--- src/rtl/input_mapper_pkg.sv ---
// Shared definitions for input_mapper: ps2 scancodes ({extended, code}),
// joystick word bit positions, the coin FSM encoding and the static keymap.
package input_mapper_pkg;

  // P1 directions (extended codes) and buttons
  localparam logic [8:0] KEY_UP      = 9'h175;
  localparam logic [8:0] KEY_DOWN    = 9'h172;
  localparam logic [8:0] KEY_LEFT    = 9'h16B;
  localparam logic [8:0] KEY_RIGHT   = 9'h174;
  localparam logic [8:0] KEY_P1_B1   = 9'h014;  // LCtrl
  localparam logic [8:0] KEY_P1_B2   = 9'h011;  // LAlt
  localparam logic [8:0] KEY_P1_B3   = 9'h029;  // Space
  localparam logic [8:0] KEY_P1_B4   = 9'h012;  // LShift
  // P2 directions and buttons
  localparam logic [8:0] KEY_P2_UP    = 9'h02D; // R
  localparam logic [8:0] KEY_P2_DOWN  = 9'h02B; // F
  localparam logic [8:0] KEY_P2_LEFT  = 9'h023; // D
  localparam logic [8:0] KEY_P2_RIGHT = 9'h034; // G
  localparam logic [8:0] KEY_P2_B1    = 9'h01C; // A
  localparam logic [8:0] KEY_P2_B2    = 9'h01B; // S
  localparam logic [8:0] KEY_P2_B3    = 9'h015; // Q
  localparam logic [8:0] KEY_P2_B4    = 9'h01D; // W
  // Start keys 1..4, coin keys 5..8
  localparam logic [8:0] KEY_START_1 = 9'h016;
  localparam logic [8:0] KEY_START_2 = 9'h01E;
  localparam logic [8:0] KEY_START_3 = 9'h026;
  localparam logic [8:0] KEY_START_4 = 9'h025;
  localparam logic [8:0] KEY_COIN_1  = 9'h02E;
  localparam logic [8:0] KEY_COIN_2  = 9'h036;
  localparam logic [8:0] KEY_COIN_3  = 9'h03D;
  localparam logic [8:0] KEY_COIN_4  = 9'h03E;

  // Joystick word bit positions
  localparam int JOY_RIGHT = 0;
  localparam int JOY_LEFT  = 1;
  localparam int JOY_DOWN  = 2;
  localparam int JOY_UP    = 3;
  localparam int JOY_BTN0  = 4;

  typedef enum logic [1:0] {IDLE = 2'd0, PULSE = 2'd1, HOLD = 2'd2} coin_state_t;

  // Joystick word width for a given button count
  function automatic int jw(input int nb);
    return 4 + nb + 2;
  endfunction

  // Key bound to joystick-word bit j of player p: {bound, ext, code}
  function automatic logic [9:0] key_map(input int p, input int j, input int nb);
    logic [9:0] m;
    m = '0;
    if (j == 5 + nb) begin
      case (p)
        0: m = {1'b1, KEY_COIN_1};
        1: m = {1'b1, KEY_COIN_2};
        2: m = {1'b1, KEY_COIN_3};
        3: m = {1'b1, KEY_COIN_4};
        default: m = '0;
      endcase
    end else if (j == 4 + nb) begin
      case (p)
        0: m = {1'b1, KEY_START_1};
        1: m = {1'b1, KEY_START_2};
        2: m = {1'b1, KEY_START_3};
        3: m = {1'b1, KEY_START_4};
        default: m = '0;
      endcase
    end else if (p == 0) begin
      case (j)
        JOY_RIGHT:    m = {1'b1, KEY_RIGHT};
        JOY_LEFT:     m = {1'b1, KEY_LEFT};
        JOY_DOWN:     m = {1'b1, KEY_DOWN};
        JOY_UP:       m = {1'b1, KEY_UP};
        JOY_BTN0:     m = {1'b1, KEY_P1_B1};
        JOY_BTN0 + 1: m = {1'b1, KEY_P1_B2};
        JOY_BTN0 + 2: m = {1'b1, KEY_P1_B3};
        JOY_BTN0 + 3: m = {1'b1, KEY_P1_B4};
        default:      m = '0;
      endcase
    end else if (p == 1) begin
      case (j)
        JOY_RIGHT:    m = {1'b1, KEY_P2_RIGHT};
        JOY_LEFT:     m = {1'b1, KEY_P2_LEFT};
        JOY_DOWN:     m = {1'b1, KEY_P2_DOWN};
        JOY_UP:       m = {1'b1, KEY_P2_UP};
        JOY_BTN0:     m = {1'b1, KEY_P2_B1};
        JOY_BTN0 + 1: m = {1'b1, KEY_P2_B2};
        JOY_BTN0 + 2: m = {1'b1, KEY_P2_B3};
        JOY_BTN0 + 3: m = {1'b1, KEY_P2_B4};
        default:      m = '0;
      endcase
    end
    return m;
  endfunction

endpackage

--- src/rtl/input_mapper_coin_pulse.sv ---
// coin_pulse: turns a raw coin level into one fixed-width pulse per press.
// A press that outlasts the pulse parks in HOLD until the coin is released.
module coin_pulse
  import input_mapper_pkg::*;
#(
  parameter int CYCLES = 1200000
) (
  input  logic clk,
  input  logic reset_n,
  input  logic clear,
  input  logic raw,
  output logic pulse
);

  localparam int CW = (CYCLES > 1) ? $clog2(CYCLES) : 1;
  localparam logic [CW-1:0] RELOAD = CW'(CYCLES - 1);

  coin_state_t   state, state_nxt;
  logic [CW-1:0] cnt, cnt_nxt;
  logic          raw_q;

  // State, counter, edge-detect and the glitch-free registered pulse
  always_ff @(posedge clk or negedge reset_n) begin
    if (!reset_n) begin
      state <= IDLE;
      cnt   <= '0;
      raw_q <= 1'b0;
      pulse <= 1'b0;
    end else begin
      state <= state_nxt;
      cnt   <= cnt_nxt;
      raw_q <= raw;
      pulse <= (state_nxt == PULSE);
    end
  end

  // Next state: rising edge starts the pulse, counter times it, HOLD waits for release
  always_comb begin
    state_nxt = state;
    cnt_nxt   = cnt;
    if (clear) begin
      state_nxt = IDLE;
      cnt_nxt   = '0;
    end else begin
      case (state)
        IDLE: if (raw && !raw_q) begin
          state_nxt = PULSE;
          cnt_nxt   = RELOAD;
        end
        PULSE: if (cnt == '0) state_nxt = HOLD;
               else           cnt_nxt   = cnt - CW'(1);
        HOLD: if (!raw) state_nxt = IDLE;
        default: state_nxt = IDLE;
      endcase
    end
  end

endmodule

--- src/rtl/input_mapper.sv ---
// input_mapper: ps2 key decode merged with HPS joysticks, SOCD resolution,
// coin shaping and registered per-player control words.
// Optional autofire on masked buttons: define INPUT_MAPPER_AUTOFIRE_EN.
module input_mapper
  import input_mapper_pkg::*;
#(
  parameter int NUM_PLAYERS       = 2,
  parameter int NUM_BUTTONS       = 2,
  parameter int COIN_PULSE_CYCLES = 1200000,
  parameter int SOCD_NEUTRAL      = 1
`ifdef INPUT_MAPPER_AUTOFIRE_EN
  ,
  parameter int AUTOFIRE_HALF     = 2400000
`endif
) (
  input  logic                                   clk,
  input  logic                                   reset_n,
  input  logic                                   clear,
  input  logic [10:0]                            ps2_key,
  input  logic [NUM_PLAYERS*(NUM_BUTTONS+6)-1:0] joystick,
`ifdef INPUT_MAPPER_AUTOFIRE_EN
  input  logic [NUM_PLAYERS*NUM_BUTTONS-1:0]     autofire_mask,
`endif
  output logic [NUM_PLAYERS*4-1:0]               player_dir,
  output logic [NUM_PLAYERS*NUM_BUTTONS-1:0]     player_btn,
  output logic [NUM_PLAYERS-1:0]                 start,
  output logic [NUM_PLAYERS-1:0]                 coin
);

  localparam int JW = jw(NUM_BUTTONS);

  logic                                     old_toggle;
  logic [NUM_PLAYERS-1:0][JW-1:0]           key_q, key_eff, joy, raw;
  logic [NUM_PLAYERS-1:0][3:0]              dir_d;
  logic [NUM_PLAYERS-1:0][NUM_BUTTONS-1:0]  btn_raw, btn_d;
  logic [NUM_PLAYERS-1:0]                   start_d, lr_kill, ud_kill;

  assign joy     = joystick;
  // clear hides key state in the same cycle it wipes it, so outputs drop at once
  assign key_eff = clear ? '0 : key_q;
  assign raw     = key_eff | joy;

  // Key state: a toggle edge writes 'pressed' into the reg bound to {ext, code}
  always_ff @(posedge clk or negedge reset_n) begin
    if (!reset_n) begin
      old_toggle <= 1'b0;
      key_q      <= '0;
    end else begin
      old_toggle <= ps2_key[10];
      if (clear) begin
        key_q <= '0;
      end else if (ps2_key[10] != old_toggle) begin
        for (int p = 0; p < NUM_PLAYERS; p++)
          for (int j = 0; j < JW; j++)
            if (key_map(p, j, NUM_BUTTONS) == {1'b1, ps2_key[8:0]})
              key_q[p][j] <= ps2_key[9];
      end
    end
  end

  // Opposing-direction resolution and unpacking of the merged word
  always_comb begin
    dir_d   = '0;
    btn_raw = '0;
    start_d = '0;
    lr_kill = '0;
    ud_kill = '0;
    for (int p = 0; p < NUM_PLAYERS; p++) begin
      lr_kill[p] = (SOCD_NEUTRAL != 0) && raw[p][JOY_LEFT] && raw[p][JOY_RIGHT];
      ud_kill[p] = (SOCD_NEUTRAL != 0) && raw[p][JOY_UP]   && raw[p][JOY_DOWN];
      dir_d[p]   = {raw[p][JOY_UP]    & ~ud_kill[p], raw[p][JOY_DOWN] & ~ud_kill[p],
                    raw[p][JOY_RIGHT] & ~lr_kill[p], raw[p][JOY_LEFT] & ~lr_kill[p]};
      btn_raw[p] = raw[p][JOY_BTN0 +: NUM_BUTTONS];
      start_d[p] = raw[p][JOY_BTN0 + NUM_BUTTONS];
    end
  end

`ifdef INPUT_MAPPER_AUTOFIRE_EN
  localparam int AW = (AUTOFIRE_HALF > 1) ? $clog2(AUTOFIRE_HALF) : 1;
  localparam logic [AW-1:0] AF_RELOAD = AW'(AUTOFIRE_HALF - 1);

  logic [NUM_PLAYERS-1:0][NUM_BUTTONS-1:0] af_mask;
  assign af_mask = autofire_mask;

  for (genvar p = 0; p < NUM_PLAYERS; p++) begin : g_af
    logic [AW-1:0]          cnt;
    logic                   phase, phase_nxt, press;
    logic [NUM_BUTTONS-1:0] btn_q;

    // Any new press of a masked button restarts the square wave in its high half
    assign press     = |(af_mask[p] & btn_raw[p] & ~btn_q);
    assign phase_nxt = press ? 1'b1 : ((cnt == '0) ? ~phase : phase);
    assign btn_d[p]  = btn_raw[p] & (~af_mask[p] | {NUM_BUTTONS{phase_nxt}});

    // Per-player phase counter
    always_ff @(posedge clk or negedge reset_n) begin
      if (!reset_n) begin
        cnt   <= '0;
        phase <= 1'b0;
        btn_q <= '0;
      end else begin
        btn_q <= btn_raw[p];
        phase <= phase_nxt;
        if (press || cnt == '0) cnt <= AF_RELOAD;
        else                    cnt <= cnt - AW'(1);
      end
    end
  end
`else
  assign btn_d = btn_raw;
`endif

  // Registered control words
  always_ff @(posedge clk or negedge reset_n) begin
    if (!reset_n) begin
      player_dir <= '0;
      player_btn <= '0;
      start      <= '0;
    end else begin
      player_dir <= dir_d;
      player_btn <= btn_d;
      start      <= start_d;
    end
  end

  for (genvar p = 0; p < NUM_PLAYERS; p++) begin : g_coin
    coin_pulse #(.CYCLES(COIN_PULSE_CYCLES)) u_coin (
      .clk     (clk),
      .reset_n (reset_n),
      .clear   (clear),
      .raw     (raw[p][JW-1]),
      .pulse   (coin[p])
    );
  end

endmodule

--- config.mk ---
export PLATFORM = asap7
export DESIGN_NAME = input_mapper
export DESIGN_NICKNAME = d
export VERILOG_FILES = /design/src/rtl/input_mapper_pkg.sv /design/src/rtl/input_mapper_coin_pulse.sv /design/src/rtl/input_mapper.sv
export SDC_FILE = /design/constraint.sdc
export NUM_CORES = 1
export LEC_CHECK = 0
export BUFFER_PORTS_ARGS = -buffer_cell BUFx2_ASAP7_75t_R
export CAP_MARGIN = 25
export CELL_PAD_IN_SITES_DETAIL_PLACEMENT = 1
export CELL_PAD_IN_SITES_GLOBAL_PLACEMENT = 2
export CORE_MARGIN = 1.5
export CORE_UTILIZATION = 44
export CORNER = WC
export DETAILED_ROUTE_END_ITERATION = 8
export GPL_ROUTABILITY_DRIVEN = 0
export MAX_ROUTING_LAYER = M5
export PLACE_DENSITY = 0.95
export SLEW_MARGIN = 30
export SYNTH_ARGS = -nofsm -noshare
export SYNTH_HDL_FRONTEND = slang
export SYNTH_SLANG_ARGS = --single-unit
--- constraint.sdc ---
# times in ps, capacitances in fF
create_clock -name clk -period 1290 [get_ports clk]
set_input_delay 0 -clock clk [delete_from_list [all_inputs] [get_ports clk]]
set_output_delay 0 -clock clk [all_outputs]
set_load 3 [all_outputs]
--- asap7_excerpts/config.mk ---
# Excerpt of asap7/config.mk
# A value set with ?= is a default, which the design's own settings replace.
export DONT_USE_CELLS          = *x1p*_ASAP7* *xp*_ASAP7*
export DONT_USE_CELLS          += SDF* ICG*
export IO_PLACER_H             ?= M4
export IO_PLACER_V             ?= M5
export PLACE_DENSITY ?= 0.60
export MIN_ROUTING_LAYER       ?= M2
export MIN_CLK_ROUTING_LAYER   ?= M4
export MAX_ROUTING_LAYER       ?= M7
--- asap7_excerpts/tech.lef ---
# Excerpt of asap7/lef/asap7_tech_1x_201209.lef
LAYER M2
  TYPE ROUTING ;
  DIRECTION HORIZONTAL ;
  WIDTH 0.018 ;
  PITCH 0.045 0.036 ;
END M2
LAYER M3
  TYPE ROUTING ;
  DIRECTION VERTICAL ;
  PITCH 0.036 ;
  WIDTH 0.018 ;
END M3
LAYER M4
  TYPE ROUTING ;
  DIRECTION HORIZONTAL ;
  PITCH 0.048 ;
  WIDTH 0.024 ;
END M4
LAYER M5
  TYPE ROUTING ;
  DIRECTION VERTICAL ;
  PITCH 0.048 ;
  WIDTH 0.024 ;
END M5
LAYER M6
  TYPE ROUTING ;
  DIRECTION HORIZONTAL ;
  PITCH 0.064 ;
  WIDTH 0.032 ;
END M6
LAYER M7
  TYPE ROUTING ;
  DIRECTION VERTICAL ;
  PITCH 0.064 ;
  WIDTH 0.032 ;
  TYPE ROUTING ;
  DIRECTION VERTICAL ;
END M7
# Excerpt of asap7/lef/asap7sc7p5t_28_R_1x_220121a.lef
SITE asap7sc7p5t
  CLASS CORE ;
  SIZE 0.054 BY 0.270 ;
END asap7sc7p5t
--- asap7_excerpts/setRC.tcl ---
# Excerpt of asap7/setRC.tcl
# Resistance in kohm and capacitance in fF, per um of wire. Final timing uses extracted values instead.
set_layer_rc -layer M2 -resistance 4.62311E-02 -capacitance 1.84542E-01
set_layer_rc -layer M3 -resistance 3.63251E-02 -capacitance 1.53955E-01
set_layer_rc -layer M4 -resistance 2.03083E-02 -capacitance 1.89434E-01
set_layer_rc -layer M5 -resistance 1.93005E-02 -capacitance 1.71593E-01
set_layer_rc -layer M6 -resistance 1.18619E-02 -capacitance 1.76146E-01
set_layer_rc -layer M7 -resistance 1.25311E-02 -capacitance 1.47030E-01
set_wire_rc -signal -resistance 3.23151E-02 -capacitance 1.73323E-01
set_wire_rc -clock -resistance 5.13971E-02 -capacitance 1.44549E-01
--- asap7_excerpts/cells.lib ---
/* Excerpt of the cell library that the flow read, with its values unchanged. Cells: for some kinds
   of gate, the type with the most instances after synthesis (run 1). Some cells of the worst setup
   path after synthesis (run 1) are included. Delay tables are given for some arcs of that path, cut
   to the rows and columns near its slews and loads. Where several tables fit an arc's edges, the
   slowest sets its delay; tables that set no delay on this path are left out. Further tables are
   examples, with their first few index points only. Units and nominal conditions, the same in each
   file, are given once. Everything else is left out. */
/* asap7/lib/NLDM/asap7sc7p5t_AO_RVT_SS_nldm_211120.lib.gz */
library (asap7sc7p5t_AO_RVT_SS_nldm_211120) {
  delay_model : table_lookup;
  capacitive_load_unit (1,ff);
  leakage_power_unit : "1pW";
  time_unit : "1ps";
  voltage_unit : "1V";
  nom_temperature : 100;
  nom_voltage : 0.63;
  operating_conditions (PVT_0P63V_100C) {
    process : 1;
    temperature : 100;
    voltage : 0.63;
  }
  lu_table_template (delay_template_7x7_x1) {
    variable_1 : input_net_transition;
    variable_2 : total_output_net_capacitance;
  }
  cell (AO221x2_ASAP7_75t_R) {
    area : 0.16038;
    pin (Y) {
      direction : output;
      function : "(A1 * A2) + (B1 * B2) + (C)";
      timing () {
        related_pin : "A2";
        timing_sense : positive_unate;
        timing_type : combinational;
        when : "(A1 * !B1 * !B2 * !C)";
        cell_rise (delay_template_7x7_x1) {
          index_1 ("5, 10, 20");
          index_2 ("1.44, 2.88, 5.76");
          values ( \
            "44.4842, 51.1507, 62.2257", \
            "45.8246, 52.4949, 63.5281", \
            "48.4465, 55.1301, 66.1704" \
          );
        }
      }
    }
    pin (A1) {
      direction : input;
      capacitance : 0.436488;
    }
    pin (A2) {
      direction : input;
      capacitance : 0.404571;
    }
    pin (B1) {
      direction : input;
      capacitance : 0.483565;
    }
    pin (B2) {
      direction : input;
      capacitance : 0.450588;
    }
    pin (C) {
      direction : input;
      capacitance : 0.447812;
    }
  }
}
/* asap7/lib/NLDM/asap7sc7p5t_INVBUF_RVT_SS_nldm_220122.lib.gz */
library (asap7sc7p5t_INVBUF_RVT_SS_nldm_211120) {
  lu_table_template (delay_template_7x7_x1) {
    variable_1 : input_net_transition;
    variable_2 : total_output_net_capacitance;
  }
  cell (BUFx12f_ASAP7_75t_R) {
    area : 0.26244;
    pin (Y) {
      direction : output;
      function : "A";
      timing () {
        related_pin : "A";
        timing_sense : positive_unate;
        timing_type : combinational;
        cell_rise (delay_template_7x7_x1) {
          index_1 ("20, 40");
          index_2 ("5.76, 11.52");
          values ( \
            "26.4584, 30.3715", \
            "32.95, 36.8993" \
          );
        }
      }
    }
    pin (A) {
      direction : input;
      capacitance : 2.17579;
    }
  }
  cell (BUFx2_ASAP7_75t_R) {
    area : 0.0729;
    leakage_power () {
      value : 1885.9;
    }
    pin (Y) {
      direction : output;
      function : "A";
    }
    pin (A) {
      direction : input;
      capacitance : 0.5065;
    }
  }
  cell (INVx1_ASAP7_75t_R) {
    area : 0.04374;
    leakage_power () {
      value : 707.158;
    }
    pin (Y) {
      direction : output;
      function : "!A";
    }
    pin (A) {
      direction : input;
      capacitance : 0.578766;
    }
  }
}
/* asap7/lib/NLDM/asap7sc7p5t_OA_RVT_SS_nldm_211120.lib.gz */
library (asap7sc7p5t_OA_RVT_SS_nldm_211120) {
  cell (OA21x2_ASAP7_75t_R) {
    area : 0.10206;
    leakage_power () {
      value : 2495.68;
    }
    pin (Y) {
      direction : output;
      function : "(A1 * B) + (A2 * B)";
    }
    pin (A1) {
      direction : input;
      capacitance : 0.513005;
    }
    pin (A2) {
      direction : input;
      capacitance : 0.542924;
    }
    pin (B) {
      direction : input;
      capacitance : 0.531608;
    }
  }
}
/* asap7/lib/NLDM/asap7sc7p5t_SEQ_RVT_SS_nldm_220123.lib */
library (asap7sc7p5t_SEQ_RVT_SS_nldm_220123) {
  lu_table_template (delay_template_7x7) {
    variable_1 : input_net_transition;
    variable_2 : total_output_net_capacitance;
  }
  power_lut_template (passive_power_template_7x1) {
    variable_1 : input_transition_time;
  }
  cell (DFFASRHQNx1_ASAP7_75t_R) {
    area : 0.37908;
    leakage_power () {
      value : 4004.39;
    }
    pin (QN) {
      direction : output;
      function : "IQN";
      timing () {
        related_pin : "CLK";
        timing_sense : non_unate;
        timing_type : rising_edge;
        cell_rise (delay_template_7x7) {
          index_1 ("5, 10");
          index_2 ("2.88, 5.76");
          values ( \
            "97.0244, 119.339", \
            "98.8772, 121.191" \
          );
        }
      }
    }
    pin (CLK) {
      direction : input;
      capacitance : 0.433982;
      internal_power () {
        when : "(!D * !RESETN * !SETN * !QN)";
        rise_power (passive_power_template_7x1) {
          index_1 ("5, 10");
          values ( \
            "0.212268, 0.210696" \
          );
        }
      }
    }
    pin (D) {
      direction : input;
      capacitance : 0.527811;
    }
    pin (RESETN) {
      direction : input;
      capacitance : 0.704025;
    }
    pin (SETN) {
      direction : input;
      capacitance : 1.02641;
    }
    ff (IQN,IQNN) {
      clear : "!SETN";
      clocked_on : "CLK";
      next_state : "!D";
      preset : "!RESETN";
    }
  }
}
/* asap7/lib/NLDM/asap7sc7p5t_SIMPLE_RVT_SS_nldm_211120.lib.gz */
library (asap7sc7p5t_SIMPLE_RVT_SS_nldm_211120) {
  lu_table_template (delay_template_7x7_x1) {
    variable_1 : input_net_transition;
    variable_2 : total_output_net_capacitance;
  }
  cell (AND5x2_ASAP7_75t_R) {
    area : 0.2916;
    pin (Y) {
      direction : output;
      function : "(A * B * C * D * E)";
      timing () {
        related_pin : "D";
        timing_sense : positive_unate;
        timing_type : combinational;
        cell_rise (delay_template_7x7_x1) {
          index_1 ("10, 20");
          index_2 ("5.76, 11.52");
          values ( \
            "74.4404, 95.133", \
            "77.0721, 97.7209" \
          );
        }
      }
      timing () {
        related_pin : "E";
        timing_sense : positive_unate;
        timing_type : combinational;
        cell_rise (delay_template_7x7_x1) {
          index_1 ("20, 40, 80");
          index_2 ("5.76, 11.52, 23.04");
          values ( \
            "77.3268, 98.0299, 136.018", \
            "81.2352, 101.884, 139.911", \
            "87.4116, 108.187, 146.21" \
          );
        }
      }
    }
    pin (A) {
      direction : input;
      capacitance : 0.930814;
    }
    pin (B) {
      direction : input;
      capacitance : 0.885103;
    }
    pin (C) {
      direction : input;
      capacitance : 0.912315;
    }
    pin (D) {
      direction : input;
      capacitance : 0.881985;
    }
    pin (E) {
      direction : input;
      capacitance : 0.86807;
    }
  }
  cell (OR2x6_ASAP7_75t_R) {
    area : 0.17496;
    pin (Y) {
      direction : output;
      function : "(A) + (B)";
      timing () {
        related_pin : "B";
        timing_sense : positive_unate;
        timing_type : combinational;
        cell_rise (delay_template_7x7_x1) {
          index_1 ("20, 40, 80");
          index_2 ("2.88, 5.76");
          values ( \
            "33.3633, 37.681", \
            "40.8312, 44.9413", \
            "53.2053, 57.5371" \
          );
        }
      }
    }
    pin (A) {
      direction : input;
      capacitance : 0.949366;
    }
    pin (B) {
      direction : input;
      capacitance : 0.935059;
    }
  }
}
== Word level (Yosys, flattened, before mapping) ==
Index checks and enable logic that the tools add are counted.
Widths: inputs -> output; s select.
Word-level totals
  logic and storage cells: 156
  flip-flop bits (word level): 81
  output and inout port bits: 16
  input bits: 30
Cells by class
  mux-type cells: 37
  bitwise operators: 13
  add/sub/neg operators: 2
  equal/unequal tests: 27
  reduce and logical (&&, ||, !) cells: 49
Operators with widths (number)
  $mux 21: 6
  $pmux 21 s2: 2
  $eq 5x9->1 const A: 6
  $eq 6x9->1 const A: 6
  $mux 16: 3
  $logic_not 21->1: 2
  $sub 21x1->21 const B: 2
  $eq 9x9->1 const A: 4
  $reduce_bool 2->1: 17
  $reduce_and 2->1: 16
  $mux 1: 16
  $mux 2: 8
  $or 16x16->16: 1
  $pmux 2 s3: 2
  $and 1x1->1: 8
  $eq 2x1->1 const B: 4
  $logic_and 1x1->1: 6
  $ne 3x2->1 const B: 2
  $ne 3x3->1 const B: 2
  $reduce_and 3->1: 2
  $reduce_bool 3->1: 2
  $eq 2x2->1 const B: 2
  $logic_not 2->1: 2
  $not 1->1: 4
  2 further kinds: 3

== Logic depth before layout (Yosys ltp) ==
Gate-level depths: netlist (run 1).
  depth in word-level cells: 7
  gate-level depth with buffers: 8
  depth with buffers taken out: 6

== Modules after synthesis ==
A second synthesis (run 1) with hierarchy kept.
Unflattened totals
  cell total of the unflattened synthesis: 469
  area total of the unflattened synthesis: 69.372 µm²
Modules (own cells, without submodules)
  coin_pulse: cells each 142, instances 2, area an instance 21.899 µm², sequential area each 9.098 µm²
  input_mapper: cells each 185, instances 1, area an instance 25.573 µm², sequential area each 11.751 µm²

== Worst setup path after synthesis (run 1) ==
Ideal clock, no wire load.
  path type: register -> register
  start: register g_coin[1].u_coin.cnt[0]
  end: register g_coin[1].u_coin.cnt[11]
  stages on the path, launching flop included: 8
  clock period less this slack: 485.2 ps
  data arrival time: 449.9 ps
  buffers on the path: 2
  slack: 804.8 ps
  library setup time: 35.4 ps
  data required time: 1254.6 ps
  cells stage by stage: DFFASRHQNx1 -> AND5x2 -> AND4x1 -> BUFx6f -> AND5x2 -> OR2x6 -> BUFx12f -> AO221x2
On the way
  word-level cells in the longest chain between the ends: 4
  elaborated cells between the ends (all ways): 7
  those cells by class: 1 x add/sub; 1 x eq/ne; 3 x mux; 2 x reduce/logical
RTL lines
  start: declaration: line input_mapper_coin_pulse.sv:19  | logic [CW-1:0] cnt, cnt_nxt;
  start signal: assignment: line input_mapper_coin_pulse.sv:31  | cnt <= cnt_nxt;
  $sub 21x1->21: line input_mapper_coin_pulse.sv:51  | else cnt_nxt = cnt - CW'(1);
  $mux 21: line input_mapper_coin_pulse.sv:50  | PULSE: if (cnt == '0) state_nxt = HOLD;
  $pmux 21 s2: line input_mapper_coin_pulse.sv:45  | case (state)
  $mux 21: line input_mapper_coin_pulse.sv:41  | if (clear) begin
Parallel ways exist; a longest one is shown, timed or not. The select of a mux whose other input is x is not followed.
A chain may end at the register's enable or synchronous reset.

== Final worst setup path (run 1) ==
  start: register g_coin[0].u_coin.cnt[0]
  end: register g_coin[0].u_coin.cnt[20]
On the way
  word-level cells in the longest chain between the ends: 4
  elaborated cells between the ends (all ways): 7
  those cells by class: 1 x add/sub; 1 x eq/ne; 3 x mux; 2 x reduce/logical
RTL lines (line)
  start: declaration: input_mapper_coin_pulse.sv:19
  start signal: assignment: input_mapper_coin_pulse.sv:31
  $sub 21x1->21: input_mapper_coin_pulse.sv:51
  $mux 21: input_mapper_coin_pulse.sv:50
  $pmux 21 s2: input_mapper_coin_pulse.sv:45
  $mux 21: input_mapper_coin_pulse.sv:41
Parallel ways exist; a longest one is shown, timed or not. The select of a mux whose other input is x is not followed.

== Use of the excerpt's cells after synthesis (run 1) ==
Instances and area
  DFFASRHQNx1: number 79, total area 29.947 µm²
  INVx1: number 74, total area 3.237 µm²
  OA21x2: number 36, total area 3.674 µm²
  BUFx2: number 32, total area 2.333 µm²
  AND5x2: number 2, total area 0.583 µm²
  AO221x2: number 2, total area 0.321 µm²
  BUFx12f: number 1, total area 0.262 µm²
  OR2x6: number 1, total area 0.175 µm²
  types not in the excerpt (34): number 265, total area 27.498 µm²
  total: number 492, total area 68.030 µm²

== Slew, load and delay along the worst setup path after synthesis (run 1) ==
Ideal clock, no wire load.
Start of the path
  path type: register -> register
  clock arrival at the launching flip-flop: 0.0 ps
Arcs
  DFFASRHQNx1: timing arc CLK -> QN, transitions rise -> rise, input slew 0.0 ps, fanout 5, load 2.96 fF, cell delay 95.8 ps
  AND5x2: timing arc E -> Y, transitions rise -> rise, input slew 63.2 ps, fanout 10, load 5.37 fF, cell delay 83.4 ps
  AND4x1: timing arc C -> Y, transitions rise -> rise, input slew 53.1 ps, fanout 1, load 1.12 fF, cell delay 55.7 ps
  BUFx6f: timing arc A -> Y, transitions rise -> rise, input slew 29.0 ps, fanout 7, load 5.39 fF, cell delay 32.3 ps
  AND5x2: timing arc D -> Y, transitions rise -> rise, input slew 19.4 ps, fanout 6, load 3.93 fF, cell delay 70.3 ps
  OR2x6: timing arc B -> Y, transitions rise -> rise, input slew 43.6 ps, fanout 6, load 4.19 fF, cell delay 43.8 ps
  BUFx12f: timing arc A -> Y, transitions rise -> rise, input slew 20.5 ps, fanout 10, load 5.00 fF, cell delay 26.1 ps
  AO221x2: timing arc A2 -> Y, transitions rise -> rise, input slew 13.2 ps, fanout 1, load 0.53 fF, cell delay 42.4 ps
End of the path
  data arrival time: 449.9 ps
  data required time: 1254.6 ps
  slack: 804.8 ps

==> metrics.md, run 1 <==
| Metric | Value |
|---|---|
| Area share of the largest cell type after synthesis | `44.0%` |
| DIE AREA | `238 um^2` |
| Wire per inst | `2.10 um` |
| DRT antenna net count | `0` |
| Top cells by area, synth | `DFFASRHQNx1, OA21x2, INVx1` |
| Chip width | `15.4 um` |
| Crit-path slowest cell | `AND5x1` |
| Reg2Reg Launch Point | `g_coin[0].u_coin.cnt[0]` |
| Drt pass-1 iters | `4` |
| Vias per inst | `7.02` |
| Global-route wire length before repair | `2.54 mm` |
| Nets | `690` |
| Post-CTS setup buffers | `0` |
| DR iter-0 viols | `136` |
| Critical Path AT | `650 ps` |
| Site Rows | `45` |
| Hold endpoint | `key_q[12]` |
| Initial core utilization | `45.1%` |
| Setup Viol. Count Final | `0` |
| Count of cell types in the netlist | `42` |
| Reported max-cap violation count | `0` |
| Die height | `15.4 um` |
| GR Overflow Total | `0` |
| #FFs+latches synth | `79` |
| Fin area | `81.5 um^2` |
| Clock Skews | `7.25 ps` |
| Worst Tran Pin Value | `201 ps` |
| Period utilisation layout | `43.5%` |
| Vias in the first global route | `5110` |
| Hold WC Path Type | `input pin to register` |
| Avg Synthesized Cell Area | `0.138 um^2` |
| Outcome | `finished, final reports clean` |
| Critical Path Max Stage Delay | `117 ps` |
| Core Region | `151 um^2` |
| WHS Path Cells | `4` |
| Slack of the worst reg-to-reg path | `728 ps` |
| CTS root buf | `BUFx4` |
| Clock tree buffer depth | `2` |
| Setup_tns | `0 ps` |
| Post-Synthesis Cells | `492` |
| Crit path cell chain | `AND5x1, AND3x2, AO221x1, INVx2, AO222x2, AO22x1` |
| Hold_buf cts | `70` |
| YS warnings | `1` |
| CTS tree | `built` |
| Mapped cell area | `68.0 um^2` |
| Crit path max-delay family | `simple AND/OR/NAND/NOR gates` |
| Worst Path Required | `1379 ps` |
| DP Area | `74.3 um^2` |
| Fin Hold WS | `3.80 ps` |
| Crit path capture type | `register` |
| Worst reg2reg path depth | `6` |
| Skew-Pair Late Insertion Delay | `95 ps` |
| Antenna Cells | `0` |
| Critical path class | `register to register` |
| FMAX | `1780 MHz` |
| R2R Path End | `g_coin[0].u_coin.cnt[20]` |
| Htree depth | `3` |
| # DRC | `0` |
| Synth-to-layout area growth | `19.8%` |
| Port bufs | `45` |
| Max Slew Vio Count | `0` |
| Most common cell after layout, fill and taps aside | `BUFx2` |
| Peak supply drop | `0.553 mV` |
| Leakage Power | `773 nW` |
| Slew Limit Headroom | `37.1%` |
| Endpoints failing hold | `0` |
| Final Non-Filler Cells | `755` |
| Startpoint Class | `register` |
| Final WL | `1.59 mm` |
| Buffers plus inverters on the worst setup path | `1` |
| Placed cell count | `668` |
| Routed via count | `5302` |
| Most frequent cells in the layout | `BUFx2, DFFASRHQNx1, TIEHIx1, INVx1, OA21x2` |
| Dpl hpwl | `987 um` |
| Num CTS Buffers | `9` |
| Fin util | `54.0%` |
| Min-delay src | `ps2_key[0]` |
| Fraction of registers with async set/reset | `100%` |
| IO Pins | `46` |
| Primary FF master, synth | `DFFASRHQNx1` |
| Seq/Total Area, Yosys | `44.0%` |
| Leading area contributor after synthesis | `DFFASRHQNx1` |
| Min Tclk post-route | `562 ps` |
| # clock sinks | `79` |
| Share of cells above drive strength 1 | `34.9%` |
| Pwr per Cell Area | `1600 nW/um^2` |
| Crit path launch | `g_coin[0].u_coin.cnt[0]` |
| Clock transition at path regs | `40 ps` |
| Largest net degree at the start of global routing | `55` |
| CP max FO | `25` |
| Global-route total usage across every layer | `10.5%` |
| RSZ-0062 raised after global routing | `false` |
where the power goes:
part	internal, mW	switching (mW)	total (mW)
logic	0.0190	0.0212	0.0407
clock network	0.0185	0.0204	0.0390
registers	0.0444	0.00646	0.0510
total	0.0819	0.0481	0.131
tightest hold or removal path, stage by stage:
cell and delay, ps:
BUFx2 33, OR4x1 32, NAND2x1 12, OA211x2 49
synthesized netlist by cell type, types with 2 or more instances:
| library cell | number |
|---|---|
| AND5x2 | 2 |
| INVx2 | 2 |
| BUFx3 | 5 |
| OR5x1 | 7 |
| AND5x1 | 4 |
| OR2x2 | 6 |
| AO221x2 | 2 |
| AO21x1 | 29 |
| OAI21x1 | 5 |
| NAND2x1 | 31 |
| OR3x1 | 15 |
| AO211x2 | 2 |
| NAND3x1 | 3 |
| BUFx2 | 32 |
| AND2x2 | 16 |
| AOI22x1 | 2 |
| DFFASRHQNx1 | 79 |
| OAI22x1 | 4 |
| AND4x1 | 15 |
| AND4x2 | 2 |
| XNOR2x2 | 2 |
| AO22x1 | 2 |
| AO221x1 | 16 |
| OR4x1 | 8 |
| AND3x1 | 24 |
| OA211x2 | 22 |
| NOR2x1 | 24 |
| OA21x2 | 36 |
| AO22x2 | 2 |
| INVx1 | 74 |
| AOI21x1 | 8 |
registers in the layout (all words and copies together) (netlist names):
name and flops:
g_coin.u_coin.cnt 42, g_coin.u_coin.pulse 2, g_coin.u_coin.raw_q 2, g_coin.u_coin.state 2, key_q 16, old_toggle 1
player_btn 4, player_dir 8, start 2
routing by layer:
metal	vias to the layer above	global-route usage [%]	wire length [um]	share of wire, %
M4	46	1.92	110	6.9
M6	0	-	0	0
M7	-	-	0	0
M3	281	17.5	834	53
M2	3010	16.6	575	36
M5	0	3.24	68	4.3
M1	1965	-	-	-
through the flow:
stage | power (mW) | setup slack, ps
2_1_floorplan | 0.0831 | 805
3_3_place_gp | 0.0881 | 747
3_5_place_dp | 0.0891 | 737
4_1_cts | 0.130 | 728
5_1_grt | 0.136 | 708
6_report | 0.131 | 728
kinds of logic (layout without fill, tap and decap cells):
kind of cell    after synthesis  after routing  synth area share (%)
compound gates              134            134                  22.8
xor+xnor                      3              3                 0.707
buf+inv                     115            210                  9.60
flops                        79             79                  44.0
other cells                   1             79                0.0643
simple gates                160            160                  22.8
layout make-up:
class | instances | area, um^2
Clock inverter | 3 | 0.277
Tap cell | 90 | 2.62
Clock buffer | 13 | 1.57
Fill cell | 1062 | 69.4
Timing Repair Buffer | 118 | 8.73
Inverter | 76 | 3.35
Sequential cell | 79 | 29.9
Tie cell | 79 | 3.46
Multi-Input combinational cell | 297 | 31.5
worst max-delay path by stage:
| stage | end | cells after the start |
|---|---|---|
| 2_1_floorplan | g_coin[1].u_coin.cnt[11] | 7 |
| 3_3_place_gp | g_coin[0].u_coin.cnt[20] | 6 |
| 3_5_place_dp | g_coin[0].u_coin.cnt[20] | 6 |
| 4_1_cts | g_coin[0].u_coin.cnt[20] | 6 |
| 5_1_grt | g_coin[0].u_coin.cnt[20] | 6 |
| 6_report | g_coin[0].u_coin.cnt[20] | 6 |
Power figures use the tool's default switching activity.
==> run 2: changes to the inputs <==
--- a/config.mk
+++ b/config.mk
@@ -5,17 +5,18 @@
 export SDC_FILE = /design/constraint.sdc
 export NUM_CORES = 1
 export LEC_CHECK = 0
+export ABC_AREA = 1
 export BUFFER_PORTS_ARGS = -buffer_cell BUFx2_ASAP7_75t_R
 export CAP_MARGIN = 25
 export CELL_PAD_IN_SITES_DETAIL_PLACEMENT = 1
 export CELL_PAD_IN_SITES_GLOBAL_PLACEMENT = 2
 export CORE_MARGIN = 1.5
-export CORE_UTILIZATION = 44
+export CORE_UTILIZATION = 40
 export CORNER = WC
 export DETAILED_ROUTE_END_ITERATION = 8
 export GPL_ROUTABILITY_DRIVEN = 0
 export MAX_ROUTING_LAYER = M5
-export PLACE_DENSITY = 0.95
+export PLACE_DENSITY = 0.9
 export SLEW_MARGIN = 30
 export SYNTH_ARGS = -nofsm -noshare
 export SYNTH_HDL_FRONTEND = slang
==> constraint.sdc (replaced) <==
# times in ps, capacitances in fF
create_clock -name clk -period 590 [get_ports clk]
set_input_delay 0 -clock clk [delete_from_list [all_inputs] [get_ports clk]]
set_output_delay 0 -clock clk [all_outputs]
set_load 3 [all_outputs]
==> metrics.md, run 2 <==
| Metric | Value |
|---|---|
| Outcome | `finished, final reports clean` |
| CTS tree | `built` |
| Nets | `830` |
| Htree depth | `3` |
| Critical Path Max Stage Delay | `116 ps` |
| Global-route total usage across every layer | `9.67%` |
| Avg Synthesized Cell Area | `0.129 um^2` |
| Post-Place Setup Slack | `67.2 ps` |
| CP max FO | `12` |
| Most frequent cells in the layout | `BUFx2, NAND2x1, INVx1, DFFASRHQNx1, TIEHIx1` |
| Post-route setup slack | `61.2 ps` |
| Dpl hpwl | `1.14 mm` |
| Top cells by area, synth | `DFFASRHQNx1, NAND2x1, OAI21x1` |
| Drt pass-1 iters | `2` |
| Largest Register | `g_coin.u_coin.cnt` |
| Chip width | `16.8 um` |
| Pwr per Cell Area | `2920 nW/um^2` |
| Slew Limit Headroom | `47.2%` |
| Crit path max-delay family | `simple AND/OR/NAND/NOR gates` |
| Num CTS Buffers | `9` |
| Primary FF master, synth | `DFFASRHQNx1` |
| Antenna Cells | `0` |
| Peak supply drop | `1.02 mV` |
| Routed via count | `5537` |
| DR iter-0 viols | `81` |
| Largest family of logic cells by synthesized area | `simple AND/OR/NAND/NOR gates` |
| R2R Path End | `g_coin[0].u_coin.cnt[1]` |
| Seq/Total Area, Yosys | `39.2%` |
| Crit path capture type | `register` |
| Clock transition at path regs | `39 ps` |
| XOR/XNOR Fraction of Synth Area | `0.839%` |
| Most common cell after layout, fill and taps aside | `BUFx2` |
| Buffers plus inverters on the worst setup path | `1` |
| DIE AREA | `283 um^2` |
| GR Overflow Total | `0` |
| DP Area | `85.1 um^2` |
| Startpoint Class | `register` |
| Hold WC Path Type | `input pin to register` |
| Endpoints failing hold | `0` |
| FMAX | `1890 MHz` |
| Fin util | `49.9%` |
| Leading area contributor after synthesis | `DFFASRHQNx1` |
| Initial core utilization | `41.1%` |
| Min Tclk post-route | `529 ps` |
| Final Non-Filler Cells | `905` |
| Critical path class | `register to register` |
| Core Region | `186 um^2` |
| #FFs+latches synth | `79` |
| CTS root buf | `BUFx4` |
| Max Slew Vio Count | `0` |
| Leakage Power | `859 nW` |
| Largest net degree at the start of global routing | `45` |
| # clock sinks | `79` |
| Fin area | `92.8 um^2` |
| Site Rows | `50` |
| Setup Viol. Count Final | `0` |
| RSZ-0062 raised after global routing | `false` |
| Global-route wire length before repair | `2.73 mm` |
| Adder-Cell Fraction of Synth Area | `0%` |
| Vias per inst | `6.12` |
| Port bufs | `45` |
| Mapped cell area | `76.5 um^2` |
| Wire per inst | `1.84 um` |
| Max FFs per register | `42` |
| Synth-to-layout area growth | `21.4%` |
| Largest registers | `g_coin.u_coin.cnt x42, key_q x16, player_dir x8` |
| Worst Path Required | `653 ps` |
| Compound-Gate Fraction of Synth Area | `18.2%` |
| DRT antenna net count | `0` |
| Area share of the largest cell type after synthesis | `39.2%` |
| Crit path cell chain | `NAND2x2, NOR2x1, NAND2x2, NOR2x1, NAND2x1, OAI21x1, BUFx3, NAND2x1, OAI21x1` |
| Worst Tran Pin Value | `169 ps` |
| Post-Synthesis Cells | `593` |
| Synth cell count leaders | `NAND2x1, INVx1, DFFASRHQNx1` |
| Reg2Reg Launch Point | `g_coin[0].u_coin.cnt[10]` |
| Share of cells above drive strength 1 | `28.3%` |
| Most common cell in the netlist | `NAND2x1` |
| Fraction of registers with async set/reset | `100%` |
| Placed cell count | `807` |
| Hold endpoint | `player_dir[1]` |
| Simple-gate share of the synthesized area | `33.1%` |
| Reported max-cap violation count | `0` |
| IO Pins | `46` |
| # DRC | `0` |
| Worst reg2reg path depth | `9` |
| WHS Path Cells | `6` |
| Count of cell types in the netlist | `34` |
| Min-delay src | `joystick[1]` |
| Vias in the first global route | `5722` |
| Skew-Pair Late Insertion Delay | `95 ps` |
| Clock tree buffer depth | `2` |
| Period utilisation layout | `89.6%` |
| Clock Skews | `6.70 ps` |
| Post-CTS setup buffers | `0` |
| YS warnings | `1` |
| Critical Path AT | `591 ps` |
| Final WL | `1.67 mm` |
| Crit-path slowest cell | `DFFASRHQNx1` |
| Slack of the worst reg-to-reg path | `61 ps` |
| Die height | `16.8 um` |
| Setup_tns | `0 ps` |
[run 2: cell count changes after synthesis, moves of 23 or more]
| cell | before | now |
|---|---|---|
| INVx1 | 74 | 103 |
| OA21x2 | 36 | 13 |
| NOR2x1 | 24 | 49 |
| NAND2x1 | 31 | 104 |
| AOI21x1 | 8 | 34 |
| OAI21x1 | 5 | 47 |
[run 2: logic make-up after synthesis]
| logic type | Yosys count |
|---|---|
| AO/OA/AOI/OAI | 124 |
| XOR/XNOR | 4 |
| buffers and inverters | 125 |
| flip-flops | 79 |
| other | 1 |
| AND/OR/NAND/NOR | 260 |
[run 2: layer usage]
layer / global-route usage [%] / vias to the layer above / wire (um)
M3: 16.9 / 206 / 913
M7: - / - / 0
M2: 15.0 / 3100 / 607
M4: 1.82 / 37 / 108
M1: - / 2194 / -
M6: - / 0 / 0
M5: 2.01 / 0 / 38
[run 2: cell type report]
class	count	area, um^2
well taps	100	2.92
inverters	107	4.77
tie cells	79	3.46
repair buffers	136	10.1
multi-input cells	388	39.9
flip-flops and latches	79	29.9
clock buffers	12	1.37
fillers	1336	93.1
clock inverters	4	0.335
[run 2: worst reg2reg max path: cells and delay by family (launching register included)]
kind	cells	stage delay (ps)
AND/OR/NAND/NOR	6	210
flip-flops	1	116
AO/OA/AOI/OAI	2	90
buffers and inverters	1	82
[run 2: worst max-delay path by stage]
| stage | startpoint | end | cells past startpoint |
|---|---|---|---|
| after detailed placement | g_coin[0].u_coin.cnt[10] | g_coin[0].u_coin.cnt[18] | 9 |
| after floorplan | g_coin[1].u_coin.cnt[6] | g_coin[1].u_coin.cnt[5] | 8 |
| after global placement | g_coin[1].u_coin.cnt[6] | g_coin[1].u_coin.cnt[2] | 9 |
| after global routing | g_coin[0].u_coin.cnt[10] | g_coin[0].u_coin.cnt[1] | 9 |
| after CTS | g_coin[0].u_coin.cnt[10] | g_coin[0].u_coin.cnt[18] | 9 |
| final | g_coin[0].u_coin.cnt[10] | g_coin[0].u_coin.cnt[1] | 9 |
[run 2: report_power, final]
| group | internal [mW] | switching, mW |
|---|---|---|
| clock | 0.0353 | 0.0454 |
| combinational | 0.0323 | 0.0539 |
| sequential | 0.0941 | 0.00882 |
[run 2: metrics by stage]
stage | power (mW) | hold WS (ps)
finish | 0.271 | 5.44
global route | 0.282 | 0.481
CTS | 0.272 | 0.657
detailed placement | 0.185 | 10.9
global placement | 0.183 | 10.5
floorplan | 0.172 | -28.2
[run 2: repair_timing]
item / 4_1_cts / 5_1_grt
gates resized for setup: 0 / 0
hold endpoints to repair: 68 / 1
endpoints found under the setup margin: 0 / 0
hold buffers: 81 / 1
